===== config.mk =====
export PLATFORM = ihp-sg13g2
export DESIGN_NAME = mem_port_arbiter
export DESIGN_NICKNAME = d
export VERILOG_FILES = /design/src/rtl/mem_port_arbiter.sv
export SDC_FILE = /design/constraint.sdc
export NUM_CORES = 1
export LEC_CHECK = 0
export ABC_AREA = 1
export ABC_CLOCK_PERIOD_IN_PS = 6900
export BUFFER_PORTS_ARGS = -buffer_cell sg13g2_buf_2
export CELL_PAD_IN_SITES_DETAIL_PLACEMENT = 0
export CELL_PAD_IN_SITES_GLOBAL_PLACEMENT = 1
export CORE_AREA = 20 20 570 573
export DETAILED_ROUTE_END_ITERATION = 7
export DIE_AREA = 0 0 590 593
export PLACE_DENSITY_LB_ADDON = 0.2
export SYNTH_ARGS = -nofsm -noshare
export SYNTH_HDL_FRONTEND = slang
export SYNTH_SLANG_ARGS = --single-unit

===== constraint.sdc =====
create_clock -name clk -period 6.9 [get_ports clk]
set_clock_uncertainty 0.05 [all_clocks]
set_input_delay 0.345 -clock clk [delete_from_list [all_inputs] [get_ports clk]]
set_output_delay 0.345 -clock clk [all_outputs]
set_load 0.005 [all_outputs]

===== src/rtl/mem_port_arbiter.sv =====
// ---------------------------------------------------------------------------
// mem_port_arbiter
//
// Shares one cacheline-wide physical memory port between the instruction
// cache (I), the data cache (D) and the next-line prefetcher (P). Exactly one
// line transaction is in flight at a time. An I-cache miss that hits the line
// a prefetch is already fetching is answered by that prefetch, and a
// contention counter reports how often someone had to wait.
//
// Ports
//   clk, reset            rising-edge clock, asynchronous active-high reset
//   i_read, i_address     icache line read request (held until i_resp)
//   i_rdata, i_resp       icache line data / completion pulse
//   d_read, d_write       dcache fill / writeback request (write wins if both)
//   d_address, d_wdata    dcache line address / writeback line
//   d_rdata, d_resp       dcache line data / completion pulse
//   p_read, p_address     prefetch line read request
//   p_rdata, p_resp       prefetched line / completion pulse
//   pmem_read, pmem_write memory command, held until pmem_resp
//   pmem_address          line-aligned memory address
//   pmem_wdata            writeback data (zero unless serving a D write)
//   pmem_rdata, pmem_resp memory read data / completion pulse
//   conflict_count        cycles in which a requester waited on another
// ---------------------------------------------------------------------------
module mem_port_arbiter #(
    parameter int LINE_W       = 256,
    parameter int STARVE_LIMIT = 4
) (
    input  logic              clk,
    input  logic              reset,

    input  logic              i_read,
    input  logic [31:0]       i_address,
    output logic [LINE_W-1:0] i_rdata,
    output logic              i_resp,

    input  logic              d_read,
    input  logic              d_write,
    input  logic [31:0]       d_address,
    input  logic [LINE_W-1:0] d_wdata,
    output logic [LINE_W-1:0] d_rdata,
    output logic              d_resp,

    input  logic              p_read,
    input  logic [31:0]       p_address,
    output logic [LINE_W-1:0] p_rdata,
    output logic              p_resp,

    output logic              pmem_read,
    output logic              pmem_write,
    output logic [31:0]       pmem_address,
    output logic [LINE_W-1:0] pmem_wdata,
    input  logic [LINE_W-1:0] pmem_rdata,
    input  logic              pmem_resp,

    output logic [31:0]       conflict_count
);

    localparam int          OFFSET     = $clog2(LINE_W / 8);
    localparam logic [31:0] LINE_MASK  = ~((32'd1 << OFFSET) - 32'd1);
    localparam logic [3:0]  STARVE_CAP = 4'(STARVE_LIMIT);

    typedef enum logic [2:0] {
        IDLE,
        SERVE_D,
        SERVE_I,
        SERVE_P,
        RECOVER
    } state_t;

    state_t            state;
    state_t            state_next;

    // Transaction captured at grant time so the requester inputs need not
    // stay meaningful to us while memory is working.
    logic [31:0]       line_address;
    logic [LINE_W-1:0] line_wdata;
    logic              line_is_write;

    logic [31:0]       grant_address;
    logic [LINE_W-1:0] grant_wdata;
    logic              grant_is_write;

    logic [3:0]        d_streak;
    logic [3:0]        d_streak_next;
    logic              waiting;

    logic              d_req;
    logic              i_line_match;
    logic              merge_hit;

    assign d_req        = d_read | d_write;
    assign i_line_match = ((i_address ^ line_address) & LINE_MASK) == 32'd0;
    assign merge_hit    = (state == SERVE_P) && i_read && i_line_match;

    // Returned line data is only driven toward the requester that is being
    // answered this cycle; everyone else sees zero.
    assign i_rdata = i_resp ? pmem_rdata : '0;
    assign d_rdata = d_resp ? pmem_rdata : '0;
    assign p_rdata = p_resp ? pmem_rdata : '0;

    // Next-state and output decode. In IDLE this picks the winner (D over I
    // over P, except that a starved I jumps ahead of D) and prepares the
    // line to capture. In a SERVE state the memory command comes purely from
    // the registered transaction, and the completion pulse follows pmem_resp
    // combinationally. A P completion also answers a waiting I for the same
    // line, which is what makes the merge free.
    always_comb begin
        state_next     = state;
        grant_address  = 32'd0;
        grant_wdata    = '0;
        grant_is_write = 1'b0;
        pmem_read      = 1'b0;
        pmem_write     = 1'b0;
        pmem_address   = 32'd0;
        pmem_wdata     = '0;
        i_resp         = 1'b0;
        d_resp         = 1'b0;
        p_resp         = 1'b0;

        case (state)
            IDLE: begin
                if (i_read && (d_streak == STARVE_CAP)) begin
                    state_next    = SERVE_I;
                    grant_address = i_address & LINE_MASK;
                end else if (d_req) begin
                    state_next     = SERVE_D;
                    grant_address  = d_address & LINE_MASK;
                    grant_is_write = d_write;
                    grant_wdata    = d_write ? d_wdata : '0;
                end else if (i_read) begin
                    state_next    = SERVE_I;
                    grant_address = i_address & LINE_MASK;
                end else if (p_read) begin
                    state_next    = SERVE_P;
                    grant_address = p_address & LINE_MASK;
                end
            end

            SERVE_D: begin
                pmem_read    = ~line_is_write;
                pmem_write   = line_is_write;
                pmem_address = line_address;
                pmem_wdata   = line_wdata;
                if (pmem_resp) begin
                    d_resp     = 1'b1;
                    state_next = RECOVER;
                end
            end

            SERVE_I: begin
                pmem_read    = 1'b1;
                pmem_address = line_address;
                if (pmem_resp) begin
                    i_resp     = 1'b1;
                    state_next = RECOVER;
                end
            end

            SERVE_P: begin
                pmem_read    = 1'b1;
                pmem_address = line_address;
                if (pmem_resp) begin
                    p_resp     = 1'b1;
                    i_resp     = merge_hit;
                    state_next = RECOVER;
                end
            end

            RECOVER: begin
                state_next = IDLE;
            end

            default: begin
                state_next = IDLE;
            end
        endcase
    end

    // Starvation bookkeeping and contention detection. The streak grows with
    // every D completion that left an I request waiting, saturating at the
    // limit, and is wiped whenever I gets its line (directly or via a merge)
    // or when D completes with nobody from I waiting. A cycle counts as
    // contended when anyone other than the served requester is asking; an I
    // that will be satisfied by the prefetch in flight is not really waiting.
    always_comb begin
        d_streak_next = d_streak;
        waiting       = 1'b0;

        case (state)
            SERVE_D: begin
                waiting = i_read | p_read;
                if (pmem_resp) begin
                    if (!i_read) begin
                        d_streak_next = 4'd0;
                    end else if (d_streak < STARVE_CAP) begin
                        d_streak_next = d_streak + 4'd1;
                    end
                end
            end
            SERVE_I: begin
                waiting = d_req | p_read;
                if (pmem_resp) begin
                    d_streak_next = 4'd0;
                end
            end
            SERVE_P: begin
                waiting = d_req | (i_read & ~i_line_match);
                if (pmem_resp && merge_hit) begin
                    d_streak_next = 4'd0;
                end
            end
            default: begin
                waiting = 1'b0;
            end
        endcase
    end

    // State, captured transaction and counters. Reset may land in the middle
    // of a transaction; everything simply returns to IDLE because the memory
    // side is reset by the same signal and will not answer the old request.
    always_ff @(posedge clk or posedge reset) begin
        if (reset) begin
            state          <= IDLE;
            line_address   <= 32'd0;
            line_wdata     <= '0;
            line_is_write  <= 1'b0;
            d_streak       <= 4'd0;
            conflict_count <= 32'd0;
        end else begin
            state          <= state_next;
            d_streak       <= d_streak_next;
            conflict_count <= conflict_count + {31'd0, waiting};
            if (state == IDLE) begin
                line_address  <= grant_address;
                line_wdata    <= grant_wdata;
                line_is_write <= grant_is_write;
            end
        end
    end

endmodule


==> reports/metrics.cfg, run 1 <==
[outcome]
status = completed

[yosys]
synth_xor_xnor_area_share = 0.0202
yosysWarningCount = 1
ys_seq_area_frac = 0.441
ys_ff_latch = 323
syn_area_sq_um = 35900
synth_compound_area_frac = 0.0908
synth.area.top_cells = dfrbpq_1 (44%), nor2_1 (20%), inv_1 (8.7%), o21ai_1 (7.4%), buf_1 (4.0%)
netlist_instances = 2975
synth-simple-area-share = 0.318
synth_comb_area_leader = simple AND/OR/NAND/NOR gates
syn_avg_cell_area_sq_um = 12.1
yosys.area.top_type = dfrbpq_1
synth_top_area_frac = 0.441
muxShareOfSynthArea = 0
synth_cell_types = 30

[flow_run]
max_cap_viol_count = 0

[worst_setup_path]
arrival_ns = 3.06
worstPathRequired_ns = 6.50
start_kind = flop
critPathKind = reg -> out
crit_path_end_kind = output port
crit_fanout = 8

[die]
fp.dieH_um = 593
core_sq_um = 301000
well_tap_count = 0
placementRows = 145
io_pins = 1708
initial_core_util = 0.119
die_w_um = 590
die-area_sq_um = 350000

[sta]
rsz0062_at_grt = no
hold_viol = 0
setup_violations = 0
slew_headroom = 0.643
drv_fanout = 0
period_minus_slack_ns = 3.46
drv_slew = 0
fmax_ghz = 0.289
period_share = 0.501
worst_slew_pin_slew_ns = 0.896
tns_ns = 0

[drt]
metal4WireLength_um = 10400
vias = 27200
drc_errors = 0
routed_wl_um = 280000
wl_metal2_um = 137000
wl_metal3_um = 132000
vias_per_cell = 5.44
ant_nets = 0
drt-pass1-iter-count = 5
wire_per_inst_um = 55.9
first_iter_violations = 1676
top_layer = Metal5

[cts]
clkSinkCount = 323
cts_resized = 0
clockBufferDepth = 3
path_clk_slew_ns = 0.02
clock_latency_ns = 0.31
postCtsSetupBuffers = 0
numCtsBuffers = 50
cts_tree = built
htree_levels = 3
cts_root_buffer = buf_16

[hold_path]
worstHoldPathType = in -> reg

[pwr]
p_leak_nw = 15400
ir_drop_uv = 3440
p_per_area_nw_per_um2 = 158
power_mw = 9.07

[cells_and_area]
layout.nets = 5614
syn2layout_area_growth_pct = 59.6
layout-drive-gt1-share = 0.353

[placed_design]
place_congestion = 0.635
dpl.hpwl_um = 255000
numPortBuffers = 1687

[global_routing]
grt_usage = 0.0979
antenna_found_initial = 48
grt_pass1_wl_um = 343000
grt_pass1_vias = 28300
grt-ovfl-total = 0
grt_max_degree = 9

[sequential cells by signal, indices dropped and copies added (netlist names)]
name,flops
line_address,27
line_is_write,1
conflict_count,32
state,3
d_streak,4
line_wdata,256
[cells in the mapped netlist]
| cell type | count |
|---|---|
| dfrbpq_1 | 323 |
| nor2b_2 | 1 |
| nand3_1 | 10 |
| xnor2_1 | 40 |
| o21ai_1 | 294 |
| a21oi_1 | 21 |
| nor2_1 | 981 |
| a22oi_1 | 1 |
| tielo | 1 |
| nor4_1 | 15 |
| inv_4 | 1 |
| nor2b_1 | 129 |
| inv_1 | 577 |
| nand2_2 | 8 |
| buf_2 | 2 |
| nor3_2 | 6 |
| nand3b_1 | 1 |
| xor2_1 | 10 |
| nand2b_2 | 1 |
| buf_4 | 3 |
| a221oi_1 | 14 |
| and3_1 | 1 |
| nor2_2 | 5 |
| a21o_1 | 15 |
| nand4_1 | 5 |
| buf_1 | 199 |
| nor3_1 | 2 |
| nor4_2 | 1 |
| nand2_1 | 161 |
| nand2b_1 | 147 |
[power breakdown]
part / switching, mW / internal, mW
Sequential: 0.169 / 3.45
Combinational: 2.24 / 1.32
Clock: 0.655 / 1.22
[final timing paths]
path / start / to / slack [ns] / cells past startpoint
worst min-delay path: d_wdata[22] / line_wdata[22] / 0.16 / 3
worst max register to register: state[0] / line_wdata[133] / 3.86 / 13
worst min register to register: line_wdata[215] / line_wdata[215] / 0.23 / 2
min in group asynchronous: reset / line_wdata[162] / 0.47 / 2
worst max-delay path: line_address[9] / i_rdata[89] / 3.44 / 16
max in group asynchronous: reset / line_wdata[99] / 4.83 / 8
[worst max-delay path, stage by stage, from the launching register on]
cell and delay (ns):
dfrbpq_1 0.19, xnor2_1 0.10, nand2_1 0.11, nor2_1 0.12, nor2b_1 0.18, nand4_1 0.15, nand2_1 0.16, inv_1 0.23
buf_1 0.18, buf_1 0.18, buf_1 0.18, buf_1 0.19, buf_1 0.15, buf_1 0.24, buf_1 0.20, nor2_1 0.08
buf_2 0.09
[cell families after synthesis]
family,count (synthesis)
xor gates and xnor gates,50
DFF,323
other,1
buffers and inverters,782
and+or+nand+nor,1474
AOI/OAI and AO/OA,345
[routing by layer]
metal,vias to the layer above,track usage
Metal5,-,0.000386
Metal4,84,0.00816
Metal3,693,0.167
Metal2,13400,0.221
Metal1,13000,-
[per-stage QoR]
step	hold WS [ns]	setup slack, ns	instance area (sq um)	utilization	cells
after floorplan	0.216	0.854	35900	-	2979
after global routing	0.00799	2.95	57300	0.190	5005
after CTS	0.000732	3.28	57300	0.190	5005
after global placement	0.227	3.53	52100	0.173	4792
final	0.159	3.44	57300	0.190	5008
after detailed placement	0.229	3.49	52100	0.173	4792
[cell type report]
class / count / area [sq um]
inverter: 578 / 3150
fill: 22600 / 244000
clock buffer: 58 / 2630
antenna: 3 / 16.3
timing repair buffer: 2172 / 20200
sequential: 323 / 15800
tie: 5 / 36.3
multi-input combinational: 1869 / 15400
[cells in the final DEF (no fill, tap or decap)]
master	n
buf_2	1688
nor2_1	981
inv_1	577
buf_1	329
dfrbpq_1	323
o21ai_1	294
nand2_1	161
dlygate4sd3_1	155
nand2b_1	147
nor2b_1	129
buf_16	58
xnor2_1	40
a21oi_1	21
nor4_1	15
a21o_1	15
a221oi_1	14
nand3_1	10
xor2_1	10
nand2_2	8
nor3_2	6
nor2_2	5
nand4_1	5
tielo	5
antennanp	3
nor3_1	2
a22oi_1	1
nand3b_1	1
and3_1	1
inv_4	1
nor2b_2	1
nor4_2	1
nand2b_2	1
[repair_timing]
item / CTS / global route
hold buffers: 155 / 0
endpoints found under the setup margin: 0 / 0
hold endpoints to repair: 155 / 0
No activity file was read; power rests on OpenSTA's default activity.
==> run 2, diff against run 1 <==
Settings changed: ABC_CLOCK_PERIOD_IN_PS 6900 to 3300.
Clock period 6.9 ns to 3.3 ns, I/O delays scaled along.
==> run 2 against run 1 <==
Flip-flop and latch count unchanged. Largest cell class unchanged. First-iteration DRC count up 2.2%. Critical path type is now in -> reg. Highest routed layer unchanged. Via count is 3.3% higher. Largest power group is now combinational cells.
==> reports/metrics.cfg, run 2 (synthesized netlist as in run 1, its figures left out) <==
[outcome]
status = completed

[die]
placementRows = 145
core_sq_um = 301000
die-area_sq_um = 350000
well_tap_count = 0
die_w_um = 590
fp.dieH_um = 593
io_pins = 1708
initial_core_util = 0.119

[worst_setup_path]
crit_fanout = 4
cpLargestDelayFamily = simple AND/OR/NAND/NOR gates
crit_buf_inv = 2
start_kind = input port
worstPathRequired_ns = 3.44
crit_path_frequent_cell = nand2_2
critPathKind = in -> reg
r2r-end = conflict_count[30]
startpoint = i_address[28]
crit_path_end = conflict_count[30]
worst-path-stages = 22
cpPeakStageDelay_ns = 0.37
crit_path_end_kind = flop
rr_worst_depth = 20
crit_path_cell_trace = dlygate4sd3_1 > buf_2 > xor2_1 > nor2_1 > nand2_1 > nor2_1 > nand2_1 > nand2_2 > nand2_2 > nand2_2 > nand2_2 > nand4_1 > nor3_2 > nand4_1 > nor3_2 > nand4_1 > nor3_2 > nand3_1 > nor2_2 > nand3_1 > nand2_1 > nand2_2
rr_startpoint = line_address[28]
arrival_ns = 3.09
slowest_stage = dlygate4sd3_1
rrSetupSlack_ns = 0.50

[pwr]
p_leak_nw = 15300
ir_drop_uv = 5240
p_per_area_nw_per_um2 = 321

[global_routing]
grt_pass1_wl_um = 352000
grt_max_degree = 9
grt_pass1_vias = 29100
antenna_found_initial = 79
grt_usage = 0.100
grt-ovfl-total = 0

[sta]
drv_slew = 0
tns_ns = 0
period_share = 0.893
fin_hold_ws_ns = 0.150
period_minus_slack_ns = 2.95
rsz0062_at_grt = no
hold_viol = 0
worst_slew_pin_slew_ns = 1.03
setup_violations = 0
drv_fanout = 0
fmax_ghz = 0.339
slew_headroom = 0.587

[cells_and_area]
layout.nets = 5791
syn2layout_area_growth_pct = 67.4
top_register = line_wdata
layout_common_cells = buf_2 (1,700), nor2_1 (981), inv_1 (577)
top_regs = line_wdata x256, conflict_count x32, line_address x27
instances_no_fill = 5193
layout-drive-gt1-share = 0.345
largest_reg_flops = 256
final_cell_area_sq_um = 60100
final_common_cell = buf_2

[drt]
wl_metal3_um = 131000
drt-pass1-iter-count = 5
first_iter_violations = 1713
metal4WireLength_um = 11100
ant_nets = 0
vias_per_cell = 5.42
drc_errors = 0
vias = 28200
top_layer = Metal5
routed_wl_um = 286000
wl_metal2_um = 143000
wire_per_inst_um = 55.1

[placed_design]
place_area_sq_um = 52400
numPortBuffers = 1687
dp_cells = 4814
place_congestion = 0.654
dpl.hpwl_um = 260000

[hold_path]
min_from = i_read
worstHoldPathType = in -> reg

[cts]
clkSinkCount = 323
clockBufferDepth = 3
path_clk_slew_ns = 0.03
cts_root_buffer = buf_16
cts_tree = built
clock_latency_ns = 0.31
htree_levels = 3
numCtsBuffers = 50
cts_resized = 0

[flow_run]
max_cap_viol_count = 0

## run 2: worst min-delay path by stage
stage / end / cells after the start / slack (ns)
after floorplan: line_wdata[100] / 2 / 0.21
after global placement: line_wdata[208] / 2 / 0.23
after detailed placement: line_wdata[210] / 2 / 0.23
after CTS: state[2] / 3 / 0.005
after global routing: state[2] / 3 / 0.04
final: state[2] / 3 / 0.15
## run 2: final cells by class
| type | instances | area, sq um |
|---|---|---|
| flip-flops and latches | 323 | 15800 |
| clock inverters | 2 | 16.3 |
| repair buffers | 2349 | 23000 |
| multi-input cells | 1869 | 15400 |
| fillers | 22400 | 241000 |
| tie cells | 5 | 36.3 |
| inverters | 578 | 3150 |
| clock buffers | 57 | 2590 |
| diodes | 10 | 54.4 |
## run 2: repair_timing
item,in CTS,in global routing
hold buffers,310,0
setup buffers,0,0
endpoints found under the hold margin,284,0
## run 2: through the flow
step | worst slack, ns | power (mW) | utilization
finish | 0.352 | 19.3 | 0.199
global route | 0.133 | 20.4 | 0.199
CTS | 0.336 | 19.4 | 0.199
detailed placement | 0.332 | 15.1 | 0.174
global placement | 0.380 | 15.1 | 0.174
floorplan | 0.129 | 10.9 | -
## run 2: layer usage
layer,vias to the layer above,global-route usage
Metal1,13400,-
Metal3,800,0.166
Metal4,108,0.00832
Metal5,-,0
Metal2,13900,0.232
## run 2: power breakdown
part           internal, mW  total, mW  switching (mW)
clock network          2.51       3.90            1.38
registers              7.22       7.57           0.350
logic                  3.05       7.80            4.75
total                  12.8       19.3            6.47
## run 2: tightest hold or removal path: cells and delay by family
kind                   cells  cell delay (ns)
and+or+nand+nor            2             0.17
buffers and inverters      1             0.09
==> run 3, diff against run 2 <==
Settings changed: PLACE_DENSITY set to 0.52, PLACE_DENSITY_LB_ADDON 0.2 to unset.
==> run 3 against run 2 <==
Critical path depth did not move. Die area did not move. Maximum frequency fell by 1.4%. Sequential power barely moved. First-iteration DRC count rose by 23%. Wire length rose by 1.3%. Combinational power fell by 1%. Worst hold slack got worse by 0.060 ns. Register-to-register slack got worse by 0.19 ns. Flip-flop and latch count did not move. Critical path type is now reg -> reg. Critical endpoint is now conflict_count[31].
==> reports/metrics.cfg, run 3 (synthesized netlist as in run 1, its figures left out) <==
[die]
die-area_sq_um = 350000
io_pins = 1708
die_w_um = 590
core_sq_um = 301000
fp.dieH_um = 593
placementRows = 145
initial_core_util = 0.119
well_tap_count = 0

[hold_path]
worstHoldPathType = in -> reg
min_from = d_address[23]
hold_end = line_address[23]
whs_path_depth = 4

[cts]
cts_tree = built
numCtsBuffers = 50
htree_levels = 3
cts_resized = 0
clock_latency_ns = 0.30
cts_root_buffer = buf_16
clkSinkCount = 323
path_clk_slew_ns = 0.03
clockBufferDepth = 3

[sta]
drv_fanout = 0
slew_headroom = 0.627
period_minus_slack_ns = 2.99
period_share = 0.906
worst_slew_pin_slew_ns = 0.936
fmax_ghz = 0.335
hold_viol = 0
setup_violations = 0
rsz0062_at_grt = no
fin_hold_ws_ns = 0.0897
tns_ns = 0
drv_slew = 0

[worst_setup_path]
arrival_ns = 3.12
r2r-end = conflict_count[31]
rrSetupSlack_ns = 0.31
worstPathRequired_ns = 3.43
crit_path_end_kind = flop
rr_startpoint = line_address[26]
start_kind = flop
critPathKind = reg -> reg
crit_fanout = 4
rr_worst_depth = 22

[global_routing]
grt_max_degree = 9
antenna_found_initial = 36
grt-ovfl-total = 0
grt_pass1_vias = 29300
grt_pass1_wl_um = 356000
grt_usage = 0.101

[drt]
vias_per_cell = 5.52
drt-pass1-iter-count = 5
first_iter_violations = 2108
routed_wl_um = 290000
ant_nets = 0
vias = 28500
drc_errors = 0
wire_per_inst_um = 56.2

[flow_run]
max_cap_viol_count = 0

[pwr]
p_per_area_nw_per_um2 = 323
ir_drop_uv = 6240
p_leak_nw = 15300

[cells_and_area]
instances_no_fill = 5155
layout_common_cells = buf_2 (1,696), nor2_1 (981), inv_1 (576)
layout.nets = 5760
top_register = line_wdata
largest_reg_flops = 256
syn2layout_area_growth_pct = 65.7
top_regs = line_wdata x256, conflict_count x32, line_address x27
layout-drive-gt1-share = 0.347
final_common_cell = buf_2

[placed_design]
numPortBuffers = 1687
place_congestion = 0.642
dpl.hpwl_um = 264000
dp_cells = 4819

[outcome]
status = completed

run 3: report_power, final:
group | switching, mW | total (mW) | internal [mW]
clock network | 1.35 | 3.92 | 2.55
registers | 0.364 | 7.59 | 7.22
logic | 4.82 | 7.69 | 2.87
run 3: area by class of cell:
type,count,area (sq um)
clock buffers,58,2630
inverters,578,3150
diodes,4,21.8
fillers,22400,242000
flip-flops and latches,323,15800
repair buffers,2318,22400
tie cells,5,36.3
multi-input cells,1869,15400
run 3: how the worst max path moves through the flow:
| stage | start | to | slack (ns) | cells after the start |
|---|---|---|---|---|
| after global placement | i_address[26] | conflict_count[31] | 0.07 | 23 |
| after global routing | line_address[26] | conflict_count[31] | 0.01 | 22 |
| after floorplan | reset | conflict_count[0] | 0.13 | 1 |
| after CTS | line_address[26] | conflict_count[31] | 0.1 | 22 |
| after detailed placement | i_address[26] | conflict_count[31] | 0.06 | 23 |
| final | line_address[26] | conflict_count[31] | 0.31 | 22 |
run 3: critical path, cell delays in order (launching register included):
cell      delay [ns]
dfrbpq_1        0.19
xnor2_1         0.22
nand2_1         0.12
nor2_1          0.05
nand2_1         0.03
nor2b_1         0.08
nand2_1         0.07
nand2_2         0.05
nand2_2         0.04
nand2_2         0.04
nand2_2         0.07
nand4_1         0.27
nor3_2          0.20
nand4_1         0.26
buf_1           0.17
nor3_2          0.11
nand4_1         0.20
nor3_2          0.13
nand3_1         0.11
buf_4           0.11
nor3_2          0.11
nand3_1         0.12
nand2_2         0.05
run 3: repair_timing:
action / 4_1_cts / 5_1_grt
setup endpoints to repair: 0 / 6
hold endpoints to repair: 268 / 2
hold buffers: 268 / 2
setup buffers: 0 / 4
run 3: layer usage:
metal | track usage | wire length [um]
Metal2 | 0.229 | 141000
Metal3 | 0.172 | 136000
Metal4 | 0.00935 | 12000
Metal5 | 0.00109 | 1580
run 3: per-stage QoR:
stage	cell area (sq um)	utilization	power [mW]	setup WS, ns
after floorplan	35900	-	10.9	0.129
after global placement	52400	0.174	15.2	0.0666
after detailed placement	52400	0.174	15.2	0.0620
after CTS	59400	0.197	19.3	0.0992
after global routing	59500	0.198	20.2	0.0101
final	59500	0.198	19.2	0.312
